$ cat config.mk
export PLATFORM = ihp-sg13g2
export DESIGN_NAME = mc_control_fsm
export DESIGN_NICKNAME = d
export VERILOG_FILES = /design/src/rtl/mc_control_fsm_pkg.sv /design/src/rtl/mc_output_decode.sv /design/src/rtl/mc_control_fsm.sv
export SDC_FILE = /design/constraint.sdc
export NUM_CORES = 1
export LEC_CHECK = 0
export BUFFER_PORTS_ARGS = -buffer_cell sg13g2_buf_4
export CORE_AREA = 17 17 80 83
export DETAILED_ROUTE_END_ITERATION = 6
export DIE_AREA = 0 0 97 100
export MAX_ROUTING_LAYER = Metal4
export SLEW_MARGIN = 10
export SYNTH_ARGS = -nofsm -noshare
export SYNTH_HDL_FRONTEND = slang
export SYNTH_SLANG_ARGS = --single-unit
$ cat constraint.sdc
create_clock -name clk -period 0.82 [get_ports clk]
set_input_delay 0.082 -clock clk [delete_from_list [all_inputs] [get_ports clk]]
set_output_delay 0.082 -clock clk [all_outputs]
set_load 0.005 [all_outputs]
$ cat src/rtl/mc_control_fsm_pkg.sv
// Shared encodings for the multicycle control sequencer and the datapath muxes:
// state codes, mux select codes, instruction class codes and the Moore control bundle.
package mc_control_fsm_pkg;

  typedef enum logic [3:0] {
    ST_BOOT     = 4'd0,
    ST_FETCH    = 4'd1,
    ST_DECODE   = 4'd2,
    ST_MEMADR   = 4'd3,
    ST_MEMREAD  = 4'd4,
    ST_MEMWB    = 4'd5,
    ST_MEMWRITE = 4'd6,
    ST_EXECR    = 4'd7,
    ST_EXECI    = 4'd8,
    ST_ALUWB    = 4'd9,
    ST_BRANCH   = 4'd10
  } state_t;

  localparam logic [1:0] SRCB_WDATA = 2'b00;
  localparam logic [1:0] SRCB_IMM   = 2'b01;
  localparam logic [1:0] SRCB_FOUR  = 2'b10;

  localparam logic [1:0] RES_ALUOUT = 2'b00;
  localparam logic [1:0] RES_DATA   = 2'b01;
  localparam logic [1:0] RES_ALU    = 2'b10;

  localparam logic [1:0] OP_DP      = 2'b00;
  localparam logic [1:0] OP_MEM     = 2'b01;
  localparam logic [1:0] OP_BRANCH  = 2'b10;
  localparam logic [1:0] OP_ILLEGAL = 2'b11;

  localparam int FUNCT_IMM_BIT = 5;
  localparam int FUNCT_L_BIT   = 0;

  // Outputs that depend only on the current state.
  typedef struct packed {
    logic       adr_src;
    logic       alu_src_a;
    logic [1:0] alu_src_b;
    logic [1:0] result_src;
    logic       alu_op;
    logic       reg_w;
    logic       mem_w;
    logic       branch;
    logic       instr_done;
  } ctrl_t;

endpackage

$ cat src/rtl/mc_output_decode.sv
// Purely combinational state-to-control map for the Moore outputs of the sequencer.
module mc_output_decode
  import mc_control_fsm_pkg::*;
(
  input  state_t state_i,
  output ctrl_t  ctrl_o
);

  always_comb begin
    ctrl_o = '0;
    case (state_i)
      ST_FETCH: begin
        ctrl_o.alu_src_a  = 1'b1;
        ctrl_o.alu_src_b  = SRCB_FOUR;
        ctrl_o.result_src = RES_ALU;
      end
      // PC+8 lands on the result bus so R15 reads correctly during execute.
      ST_DECODE: begin
        ctrl_o.alu_src_a  = 1'b1;
        ctrl_o.alu_src_b  = SRCB_FOUR;
        ctrl_o.result_src = RES_ALU;
      end
      ST_MEMADR: begin
        ctrl_o.alu_src_b = SRCB_IMM;
      end
      ST_MEMREAD: begin
        ctrl_o.adr_src    = 1'b1;
        ctrl_o.result_src = RES_ALUOUT;
      end
      ST_MEMWB: begin
        ctrl_o.result_src = RES_DATA;
        ctrl_o.reg_w      = 1'b1;
        ctrl_o.instr_done = 1'b1;
      end
      ST_MEMWRITE: begin
        ctrl_o.adr_src    = 1'b1;
        ctrl_o.result_src = RES_ALUOUT;
        ctrl_o.mem_w      = 1'b1;
      end
      ST_EXECR: begin
        ctrl_o.alu_src_b = SRCB_WDATA;
        ctrl_o.alu_op    = 1'b1;
      end
      ST_EXECI: begin
        ctrl_o.alu_src_b = SRCB_IMM;
        ctrl_o.alu_op    = 1'b1;
      end
      ST_ALUWB: begin
        ctrl_o.result_src = RES_ALUOUT;
        ctrl_o.reg_w      = 1'b1;
        ctrl_o.instr_done = 1'b1;
      end
      ST_BRANCH: begin
        ctrl_o.alu_src_b  = SRCB_IMM;
        ctrl_o.result_src = RES_ALU;
        ctrl_o.branch     = 1'b1;
        ctrl_o.instr_done = 1'b1;
      end
      default: ctrl_o = '0;
    endcase
  end

endmodule

$ cat src/rtl/mc_control_fsm.sv
// Multicycle control sequencer: state register, next-state logic and the few
// outputs that also depend on mem_ready / op in the current cycle.
module mc_control_fsm
  import mc_control_fsm_pkg::*;
(
  input  logic       clk,
  input  logic       rst_n,
  input  logic [1:0] op,
  input  logic [5:0] funct,
  input  logic       mem_ready,
  output logic       ir_write,
  output logic       next_pc,
  output logic       adr_src,
  output logic       alu_src_a,
  output logic [1:0] alu_src_b,
  output logic [1:0] result_src,
  output logic       alu_op,
  output logic       reg_w,
  output logic       mem_w,
  output logic       branch,
  output logic       instr_done,
  output logic       illegal_op,
  output logic [3:0] state_o
);

  state_t state_q, state_d;
  ctrl_t  ctrl;
  logic   unused_funct;

  assign unused_funct = ^funct[4:1];

  always_ff @(posedge clk or negedge rst_n) begin
    if (!rst_n) state_q <= ST_BOOT;
    else        state_q <= state_d;
  end

  always_comb begin
    state_d = state_q;
    case (state_q)
      ST_BOOT:   state_d = ST_FETCH;
      ST_FETCH:  state_d = mem_ready ? ST_DECODE : ST_FETCH;
      ST_DECODE: begin
        case (op)
          OP_MEM:    state_d = ST_MEMADR;
          OP_DP:     state_d = funct[FUNCT_IMM_BIT] ? ST_EXECI : ST_EXECR;
          OP_BRANCH: state_d = ST_BRANCH;
          default:   state_d = ST_FETCH;
        endcase
      end
      ST_MEMADR:   state_d = funct[FUNCT_L_BIT] ? ST_MEMREAD : ST_MEMWRITE;
      ST_MEMREAD:  state_d = mem_ready ? ST_MEMWB : ST_MEMREAD;
      ST_MEMWB:    state_d = ST_FETCH;
      ST_MEMWRITE: state_d = mem_ready ? ST_FETCH : ST_MEMWRITE;
      ST_EXECR:    state_d = ST_ALUWB;
      ST_EXECI:    state_d = ST_ALUWB;
      ST_ALUWB:    state_d = ST_FETCH;
      ST_BRANCH:   state_d = ST_FETCH;
      default:     state_d = ST_BOOT;
    endcase
  end

  mc_output_decode u_output_decode (
    .state_i (state_q),
    .ctrl_o  (ctrl)
  );

  // A store completes only on the cycle the memory accepts it.
  always_comb begin
    adr_src    = ctrl.adr_src;
    alu_src_a  = ctrl.alu_src_a;
    alu_src_b  = ctrl.alu_src_b;
    result_src = ctrl.result_src;
    alu_op     = ctrl.alu_op;
    reg_w      = ctrl.reg_w;
    mem_w      = ctrl.mem_w;
    branch     = ctrl.branch;
    instr_done = ctrl.instr_done | ((state_q == ST_MEMWRITE) & mem_ready);
    ir_write   = (state_q == ST_FETCH) & mem_ready;
    next_pc    = (state_q == ST_FETCH) & mem_ready;
    illegal_op = (state_q == ST_DECODE) & (op == OP_ILLEGAL);
    state_o    = state_q;
  end

endmodule

==> flow_summary_export.csv, run 1 <==
group,metric,value,unit
critical_path,slowest_delay,0.23,ns
critical_path,slowest_stage,"dfrbpq_2",
cells_and_area,n_antenna_cell,0,
yosys,yosys_warnings,1,
hold_path,hold_class,"input pin to async pin",
timing,worst_pin_slew,0.148,ns
placement,dp_hpwl,1.72,mm
die,die_area,9700,um2
routing,dr.pass1.iters,4,
clock_network,cts_sinks,4,
critical_path,cpMostUsedCell,"buf_1",
critical_path,crit_required,0.74,ns
cells_and_area,final_cell_count_no_fill,113,
timing,rsz0062_at_grt,"true",
clock_network,cts_buffers,3,
clock_network,cts_htree_levels,1,
power_and_ir_drop,cellPowerDensity,1490,nW/um2
global_route,grt_use_total,4.76,%
timing,hold_viol,0,
die,die_h,100,um
critical_path,critPathBufInv,3,
critical_path,crit_arrival,0.85,ns
yosys,postSynthCellCount,60,
yosys,synth_fp_nets,71,
die,dieWidth,97,um
global_route,grt_pass1_vias,589,
routing,finalWirelength,2.48,mm
placement,place_ws,0.00156,ns
routing,via_per_inst,5.35,
timing,fmax,1080,MHz
timing,fin_crit,0.928,ns
cells_and_area,stdcell_area,1420,um2
die,tap-cell-count,0,
critical_path,path_class,"flip-flop to primary output",
timing,setup_violations,15,
clock_network,cts-root-buf,"buf_2",
critical_path,crit_fanout,8,
routing,wl_metal3,980,um
routing,drc,0,
die,start_util,20.0,%
cells_and_area,area_growth,88.2,%
clock_network,hold_buffers,0,
critical_path,cp-end-kind,"primary output",
global_route,antenna_found_initial,0,
die,core-area,3770,um2
yosys,yosys_register_bits,4,
clock_network,cts_tree,"built",
yosys,syn_avg_cell_area,12.5,um2
critical_path,cp_cell_sequence,"buf_1 > nor2b_2 > buf_1 > nand2_2 > nor2_2 > buf_4",
timing,holdWs,0.135,ns
yosys,ys_types,27,
cells_and_area,fillCellCount,247,
placement,place_area,1150,um2
cells_and_area,regArea,203,um2
routing,vias,604,
routing,first_iter_violations,21,
cells_and_area,multi_input_area,533,um2
timing,layout_setup_ws,-0.108,ns
yosys,netlist_area,753,um2
timing,fin_crit_sh,113,%
placement,numPortBuffers,24,
yosys,yosysSeqAreaShare,26.0,%
timing,slew_headroom,94.1,%
placement,placed_cells,95,
flow_run,cap_violations,0,
global_route,grt_max_degree,9,
critical_path,crit_start,"state_o[0]$_DFF_PN0_",
routing,drtAntennaViolNets,0,
cells_and_area,layout-drive-gt1-share,54.9,%
timing,drv_slew,0,
power_and_ir_drop,ir_drop,5400,uV
cells_and_area,largest_reg_flops,4,
global_route,grt_pass1_wl,3.69,mm
power_and_ir_drop,finalPower,2.12,mW
routing,metal2_length,1.46,mm
placement,place_congestion,0.606,
die,ios,29,
critical_path,r2r_start,"state_o[0]$_DFF_PN0_",
routing,wl_metal4,41,um
timing,drv_fanout,0,
cells_and_area,fin_nets,126,
global_route,grt-ovfl-total,0,
timing,fin_skew,0.00226,ns
critical_path,critPathLaunchType,"flip-flop",
status,violations,"setup timing",
clock_network,clock_latency,0.14,ns
clock_network,clockBufferDepth,2,
critical_path,cp.depth,6,
clock_network,clk_pin_slew_worst_paths,0.03,ns
die,row_count,16,
critical_path,ff2ff_path_depth,7,
power_and_ir_drop,p_leak,160,nW
status,run_status,"finished with violations",
critical_path,crit_family,"buffers and inverters",
routing,wl_per_cell,21.9,um
report_power, final:
group / internal (mW) / switching (mW)
Combinational: 0.920 / 0.584
Sequential: 0.394 / 0.0983
Clock: 0.0713 / 0.0494
Total: 1.39 / 0.732
through the flow:
stage	setup TNS [ns]	util (%)
final	-0.962	37.5
after global routing	-1.77	37.5
after CTS	-0.484	34.3
after detailed placement	0	30.5
after global placement	0	30.5
after floorplan	0	-
synth_stat cells:
master    count  area [um2]
nor3_2        1        16.3
a21o_1        2        25.4
dfrbpq_1      4         196
or2_1         3        27.2
inv_1         2        10.9
o21ai_1       6        54.4
buf_8         2        47.2
nor2_2        1        10.9
nor2b_2       1        12.7
nor3_1        1        9.07
or2_2         1        10.9
nand2b_1      3        27.2
nand2_1       4        29.0
nand3b_1      2        25.4
nand2b_2      1        14.5
nor4_1        1        10.9
nand2_2       1        10.9
a21oi_1       3        27.2
nor2_1        9        65.3
a22oi_1       1        10.8
or3_1         1        12.7
nand4_1       1        10.9
and3_1        1        12.7
nand3_1       1        9.07
a21oi_2       1        14.5
buf_1         2        14.5
nor2b_1       4        36.3
layout by cell type (no fill, tap or decap), types with 3 or more instances in the layout:
cell,n
a21oi_2,3
buf_1,20
buf_2,11
buf_4,21
buf_8,5
dfrbpq_2,4
nand2_2,3
nor2_1,4
nor2_2,6
nor2b_2,3
o21ai_1,6
or2_1,3
worst paths after layout:
kind,end,slack [ns]
min in group clk,state_o[3]$_DFF_PN0_,0.19
worst max register to register,state_o[1]$_DFF_PN0_,-0.08
worst max-delay path,illegal_op,-0.11
max in group asynchronous,state_o[2]$_DFF_PN0_,0.66
worst min register to register,state_o[0]$_DFF_PN0_,0.46
worst min-delay path,state_o[3]$_DFF_PN0_,0.13
kinds of logic after synthesis:
group / Yosys count / share of synthesized area, %
compound gates: 13 / 17.6
buf+inv: 6 / 9.64
flops: 4 / 26.0
simple gates: 37 / 46.7
routing by layer:
metal	track usage, %	share of wire (%)	up-vias
Metal2	9.32	59	275
Metal1	-	-	313
Metal3	4.90	40	16
Metal5	-	0	-
Metal4	0	1.7	0
cell type report:
cell class	count	share of cell area, %
Sequential cell	4	14.3
Inverter	2	0.896
Multi-Input combinational cell	50	37.6
Clock buffer	3	1.92
Timing Repair Buffer	54	45.2
repair_timing:
item                                    4_1_cts  5_1_grt
setup buffers                                12        6
pin swaps                                     6        4
gates resized for setup                      12       19
endpoints found under the setup margin       15       18
(Power assumes the default switching activity.)
==> run 2, diff against run 1 <==
==> constraint.sdc (replaced) <==
create_clock -name clk -period 0.82 [get_ports clk]
set_input_delay 0.246 -clock clk [delete_from_list [all_inputs] [get_ports clk]]
set_output_delay 0.246 -clock clk [all_outputs]
set_load 0.005 [all_outputs]
==> run 2 against run 1 <==
Net effect:
- largest power group unchanged
- the run still ends with setup timing unresolved
- die area unchanged
- global-route usage increased by 0.45 points
- final cell count increased by 6.2%
- flip-flop and latch count unchanged
==> flow_summary_export.csv, run 2 (synthesis gave the netlist of run 1 again) <==
group,metric,value,unit
status,run_status,"finished with violations",
status,violations,"setup timing",
die,die_area,9700,um2
die,dieWidth,97,um
critical_path,slowest_stage,"dfrbpq_2",
timing,hold_viol,0,
power_and_ir_drop,cellPowerDensity,1520,nW/um2
cells_and_area,layout-drive-gt1-share,56.7,%
cells_and_area,final_cell_mix,"21 x buf_1, 19 x buf_4, 16 x buf_2",
critical_path,ff2ff_path_depth,5,
critical_path,crit_family,"simple AND/OR/NAND/NOR gates",
critical_path,cp_cell_sequence,"buf_8 > nor2b_2 > and3_2 > buf_8",
critical_path,crit_fanout,6,
global_route,grt_pass1_vias,628,
timing,setup_violations,17,
global_route,antenna_found_initial,0,
global_route,grt_use_total,5.21,%
routing,wl_per_cell,21.5,um
timing,rsz0062_at_grt,"true",
global_route,grt_max_degree,7,
placement,numPortBuffers,24,
critical_path,crit_arrival,0.82,ns
die,row_count,16,
timing,worst_pin_slew,0.134,ns
timing,slew_headroom,94.7,%
critical_path,cp-end-kind,"primary output",
power_and_ir_drop,ir_drop,9570,uV
cells_and_area,area_growth,101,%
global_route,grt-ovfl-total,0,
die,tap-cell-count,0,
timing,drv_fanout,0,
critical_path,critPathBufInv,2,
clock_network,clockBufferDepth,2,
cells_and_area,n_antenna_cell,0,
timing,layout_setup_ws,-0.247,ns
clock_network,clock_latency,0.14,ns
critical_path,crit_required,0.57,ns
critical_path,r2r_start,"state_o[0]$_DFF_PN0_",
clock_network,cts_htree_levels,1,
clock_network,cts-root-buf,"buf_2",
timing,fin_crit,1.07,ns
placement,dp_hpwl,1.73,mm
timing,drv_slew,0,
critical_path,slowest_delay,0.22,ns
hold_path,hold_class,"input pin to async pin",
cells_and_area,fillCellCount,256,
critical_path,cpMostUsedCell,"buf_8",
cells_and_area,final_common_cell,"buf_1",
placement,place_congestion,0.606,
clock_network,hold_buffers,0,
power_and_ir_drop,finalPower,2.30,mW
routing,drtAntennaViolNets,0,
timing,fmax,937,MHz
routing,dr.pass1.iters,4,
cells_and_area,fin_nets,132,
placement,place_ws,-0.185,ns
die,core-area,3770,um2
critical_path,path_class,"flip-flop to primary output",
critical_path,rrSetupSlack,0.02,ns
clock_network,cts_tree,"built",
routing,via_per_inst,5.13,
critical_path,r2r_end,"state_o[3]$_DFF_PN0_",
die,ios,29,
flow_run,cap_violations,0,
cells_and_area,largest_reg_flops,4,
routing,first_iter_violations,46,
clock_network,cts_buffers,3,
clock_network,cts_sinks,4,
cells_and_area,fin_util,40.1,%
power_and_ir_drop,p_leak,152,nW
timing,holdWs,0.298,ns
global_route,grt_pass1_wl,3.92,mm
routing,finalWirelength,2.58,mm
timing,fin_crit_sh,130,%
routing,vias,615,
die,start_util,20.0,%
critical_path,critPathLaunchType,"flip-flop",
routing,drc,0,
clock_network,clk_pin_slew_worst_paths,0.04,ns
die,die_h,100,um
timing,fin_skew,0.00443,ns
[run 2: worst max path at each step]
stage / from / endpoint / slack, ns / cells after the start
finish: state_o[0]$_DFF_PN0_ / next_pc / -0.25 / 4
global route: state_o[0]$_DFF_PN0_ / alu_src_b[0] / -0.30 / 5
CTS: state_o[1]$_DFF_PN0_ / alu_src_b[0] / -0.24 / 5
detailed placement: state_o[1]$_DFF_PN0_ / alu_src_b[0] / -0.18 / 5
global placement: state_o[1]$_DFF_PN0_ / alu_src_b[0] / -0.16 / 5
floorplan: state_o[1]$_DFF_PN0_ / result_src[1] / -0.02 / 5
[run 2: repair_timing]
action	CTS	global route
gates resized for setup	18	17
setup buffers	9	5
pin swaps	11	7
endpoints found under the setup margin	19	21
[run 2: layout make-up]
type	instances	area [um2]	share of cell area [%]
timing repair buffer	60	728	48.0
multi-input combinational	50	539	35.6
sequential	4	203	13.4
clock buffer	4	34.5	2.28
inverter	2	10.9	0.719
[run 2: power by group]
part	internal (mW)	switching [mW]	total [mW]
Sequential	0.394	0.0822	0.476
Clock	0.0851	0.0520	0.137
Combinational	1.06	0.628	1.69
[run 2: through the flow]
step | setup TNS, ns | cells | cell area, um2
after floorplan | -0.0465 | 60 | 758
after global placement | -1.25 | 105 | 1250
after detailed placement | -1.30 | 105 | 1250
after CTS | -2.94 | 116 | 1410
after global routing | -4.09 | 120 | 1520
final | -2.91 | 120 | 1520
[run 2: routing by layer]
| layer | up-vias | routed length [um] | GRT usage (%) |
|---|---|---|---|
| Metal1 | 324 | - | - |
| Metal2 | 280 | 1530 | 10.4 |
| Metal3 | 11 | 1020 | 5.20 |
| Metal4 | 0 | 40 | 0 |
| Metal5 | - | 0 | - |
[run 2: worst reg2reg max path, stage by stage, from the launching register on]
cell,delay (ns)
dfrbpq_2,0.22
nand2b_1,0.11
or3_1,0.14
o21ai_1,0.06
buf_1,0.10
or2_1,0.06
==> run 3, diff against run 2 <==
- CELL_PAD_IN_SITES_DETAIL_PLACEMENT: not set -> 1
- CELL_PAD_IN_SITES_GLOBAL_PLACEMENT: not set -> 1
- PLACE_DENSITY_LB_ADDON: not set -> 0.1
==> run 3 against run 2 <==
Net effect:
- the flow still finishes with violations (setup timing)
- combinational power is 6% lower
- worst setup slack better by 0.028 ns
- critical path depth is the same
- critical endpoint is now instr_done
==> flow_summary_export.csv, run 3 (synthesis gave the netlist of run 1 again) <==
group,metric,value,unit
status,run_status,"finished with violations",
status,violations,"setup timing",
timing,fin_crit_sh,127,%
timing,slew_headroom,94.4,%
clock_network,clock_latency,0.14,ns
die,die_area,9700,um2
cells_and_area,n_antenna_cell,0,
hold_path,hold_class,"input pin to async pin",
timing,layout_setup_ws,-0.219,ns
critical_path,path_class,"flip-flop to primary output",
global_route,grt_max_degree,8,
placement,place_congestion,0.607,
routing,finalWirelength,2.34,mm
routing,dr.pass1.iters,2,
timing,holdWs,0.283,ns
cells_and_area,fin_util,38.8,%
die,dieWidth,97,um
placement,dp_hpwl,1.84,mm
clock_network,clk_pin_slew_worst_paths,0.04,ns
power_and_ir_drop,clkPwrFrac,6.5,%
power_and_ir_drop,ir_drop,10800,uV
routing,wl_per_cell,19.7,um
routing,drtAntennaViolNets,0,
placement,numPortBuffers,24,
critical_path,crit_fanout,6,
timing,drv_fanout,0,
routing,via_per_inst,4.82,
cells_and_area,final_cell_mix,"25 x buf_1, 18 x buf_4, 13 x buf_2",
clock_network,cts_sinks,4,
die,ios,29,
clock_network,cts_tree,"built",
critical_path,crit_required,0.57,ns
critical_path,cp_cell_sequence,"nor2b_2 > a21oi_1 > o21ai_1 > buf_4",
critical_path,slowest_delay,0.22,ns
cells_and_area,layout-drive-gt1-share,50.4,%
critical_path,slowest_stage,"dfrbpq_2",
die,die_h,100,um
power_and_ir_drop,switching_share,32.6,%
die,tap-cell-count,0,
die,row_count,16,
critical_path,cp-end-kind,"primary output",
global_route,grt_use_total,4.79,%
global_route,grt_pass1_wl,3.69,mm
timing,fmax,962,MHz
cells_and_area,largest_reg_flops,4,
die,start_util,20.0,%
clock_network,cts_htree_levels,1,
timing,hold_viol,0,
flow_run,cap_violations,0,
power_and_ir_drop,cellPowerDensity,1510,nW/um2
clock_network,cts_buffers,3,
power_and_ir_drop,p_switching,720,uW
routing,first_iter_violations,13,
power_and_ir_drop,p_leak,144,nW
cells_and_area,area_growth,94.7,%
placement,place_ws,-0.133,ns
die,core-area,3770,um2
global_route,antenna_found_initial,0,
power_and_ir_drop,p_seq_share,21.4,%
clock_network,cts-root-buf,"buf_2",
critical_path,rrSetupSlack,-0.14,ns
timing,worst_pin_slew,0.140,ns
timing,drv_slew,0,
timing,setup_tns,-2.85,ns
critical_path,crit_arrival,0.79,ns
critical_path,critPathLaunchType,"flip-flop",
cells_and_area,fin_nets,131,
clock_network,clockBufferDepth,2,
routing,vias,574,
timing,setup_violations,16,
power_and_ir_drop,comb_power_share,72.1,%
global_route,grt-ovfl-total,0,
cells_and_area,final_common_cell,"buf_1",
clock_network,hold_buffers,0,
routing,drc,0,
timing,fin_skew,0.0128,ns
timing,fin_crit,1.04,ns
cells_and_area,fillCellCount,298,
timing,rsz0062_at_grt,"true",
power_and_ir_drop,internal-power,1.49,mW
global_route,grt_pass1_vias,651,
[run 3: changes by cell type in the layout (fill, tap and decap cells not counted), sizes merged]
cell / delta
buf: -1
[run 3: worst max-delay path: cells and delay by family (launching register included)]
kind	cells	cell delay [ns]
buffers and inverters	1	0.11
flip-flops	1	0.22
AO/OA/AOI/OAI	2	0.18
AND/OR/NAND/NOR	1	0.14
[run 3: path summary, 6_finish.rpt]
check,from,end,cells after the start
max,state_o[1]$_DFF_PN0_,instr_done,4
min,rst_n,state_o[3]$_DFF_PN0_,1
max reg2reg,state_o[1]$_DFF_PN0_,state_o[1]$_DFF_PN0_,7
min reg2reg,state_o[3]$_DFF_PN0_,state_o[1]$_DFF_PN0_,2
max in group asynchronous,rst_n,state_o[2]$_DFF_PN0_,1
min in group clk,funct[5],state_o[1]$_DFF_PN0_,4
[run 3: final cells by class]
cell class | count | area [um2] | share of cell area (%)
clock buffers | 4 | 34.5 | 2.35
inverters | 2 | 10.9 | 0.743
multi-input cells | 50 | 526 | 35.9
flip-flops and latches | 4 | 203 | 13.9
repair buffers | 59 | 691 | 47.2
[run 3: metrics by stage]
step                      instance area (um2)  std cells  power, mW
after floorplan                           758         60       1.03
after global placement                   1220        104       1.63
after detailed placement                 1220        104       1.63
after CTS                                1360        117       1.90
after global routing                     1470        119       2.38
final                                    1470        119       2.21
[run 3: power groups by stage]
stage / combinational, mW / clock (mW) / sequential, mW
2_1_floorplan: 0.583 / 0 / 0.451
3_3_place_gp: 1.16 / 0 / 0.466
3_5_place_dp: 1.17 / 0 / 0.465
5_1_grt: 1.74 / 0.156 / 0.485
4_1_cts: 1.29 / 0.140 / 0.474
6_report: 1.59 / 0.144 / 0.473
[run 3: routing by layer]
layer	wire, um	part of all wire (%)	vias to the layer above	GRT usage, %
Metal5	0	0	-	-
Metal4	10	0.43	0	0
Metal3	1000	43	3	5.17
Metal2	1330	57	249	9.06
Metal1	-	-	322	-
[run 3: what timing repair did]
item / in CTS / in global routing
pin swaps: 8 / 8
resized for setup: 11 / 18
setup endpoints to repair: 20 / 20
setup buffers: 11 / 6
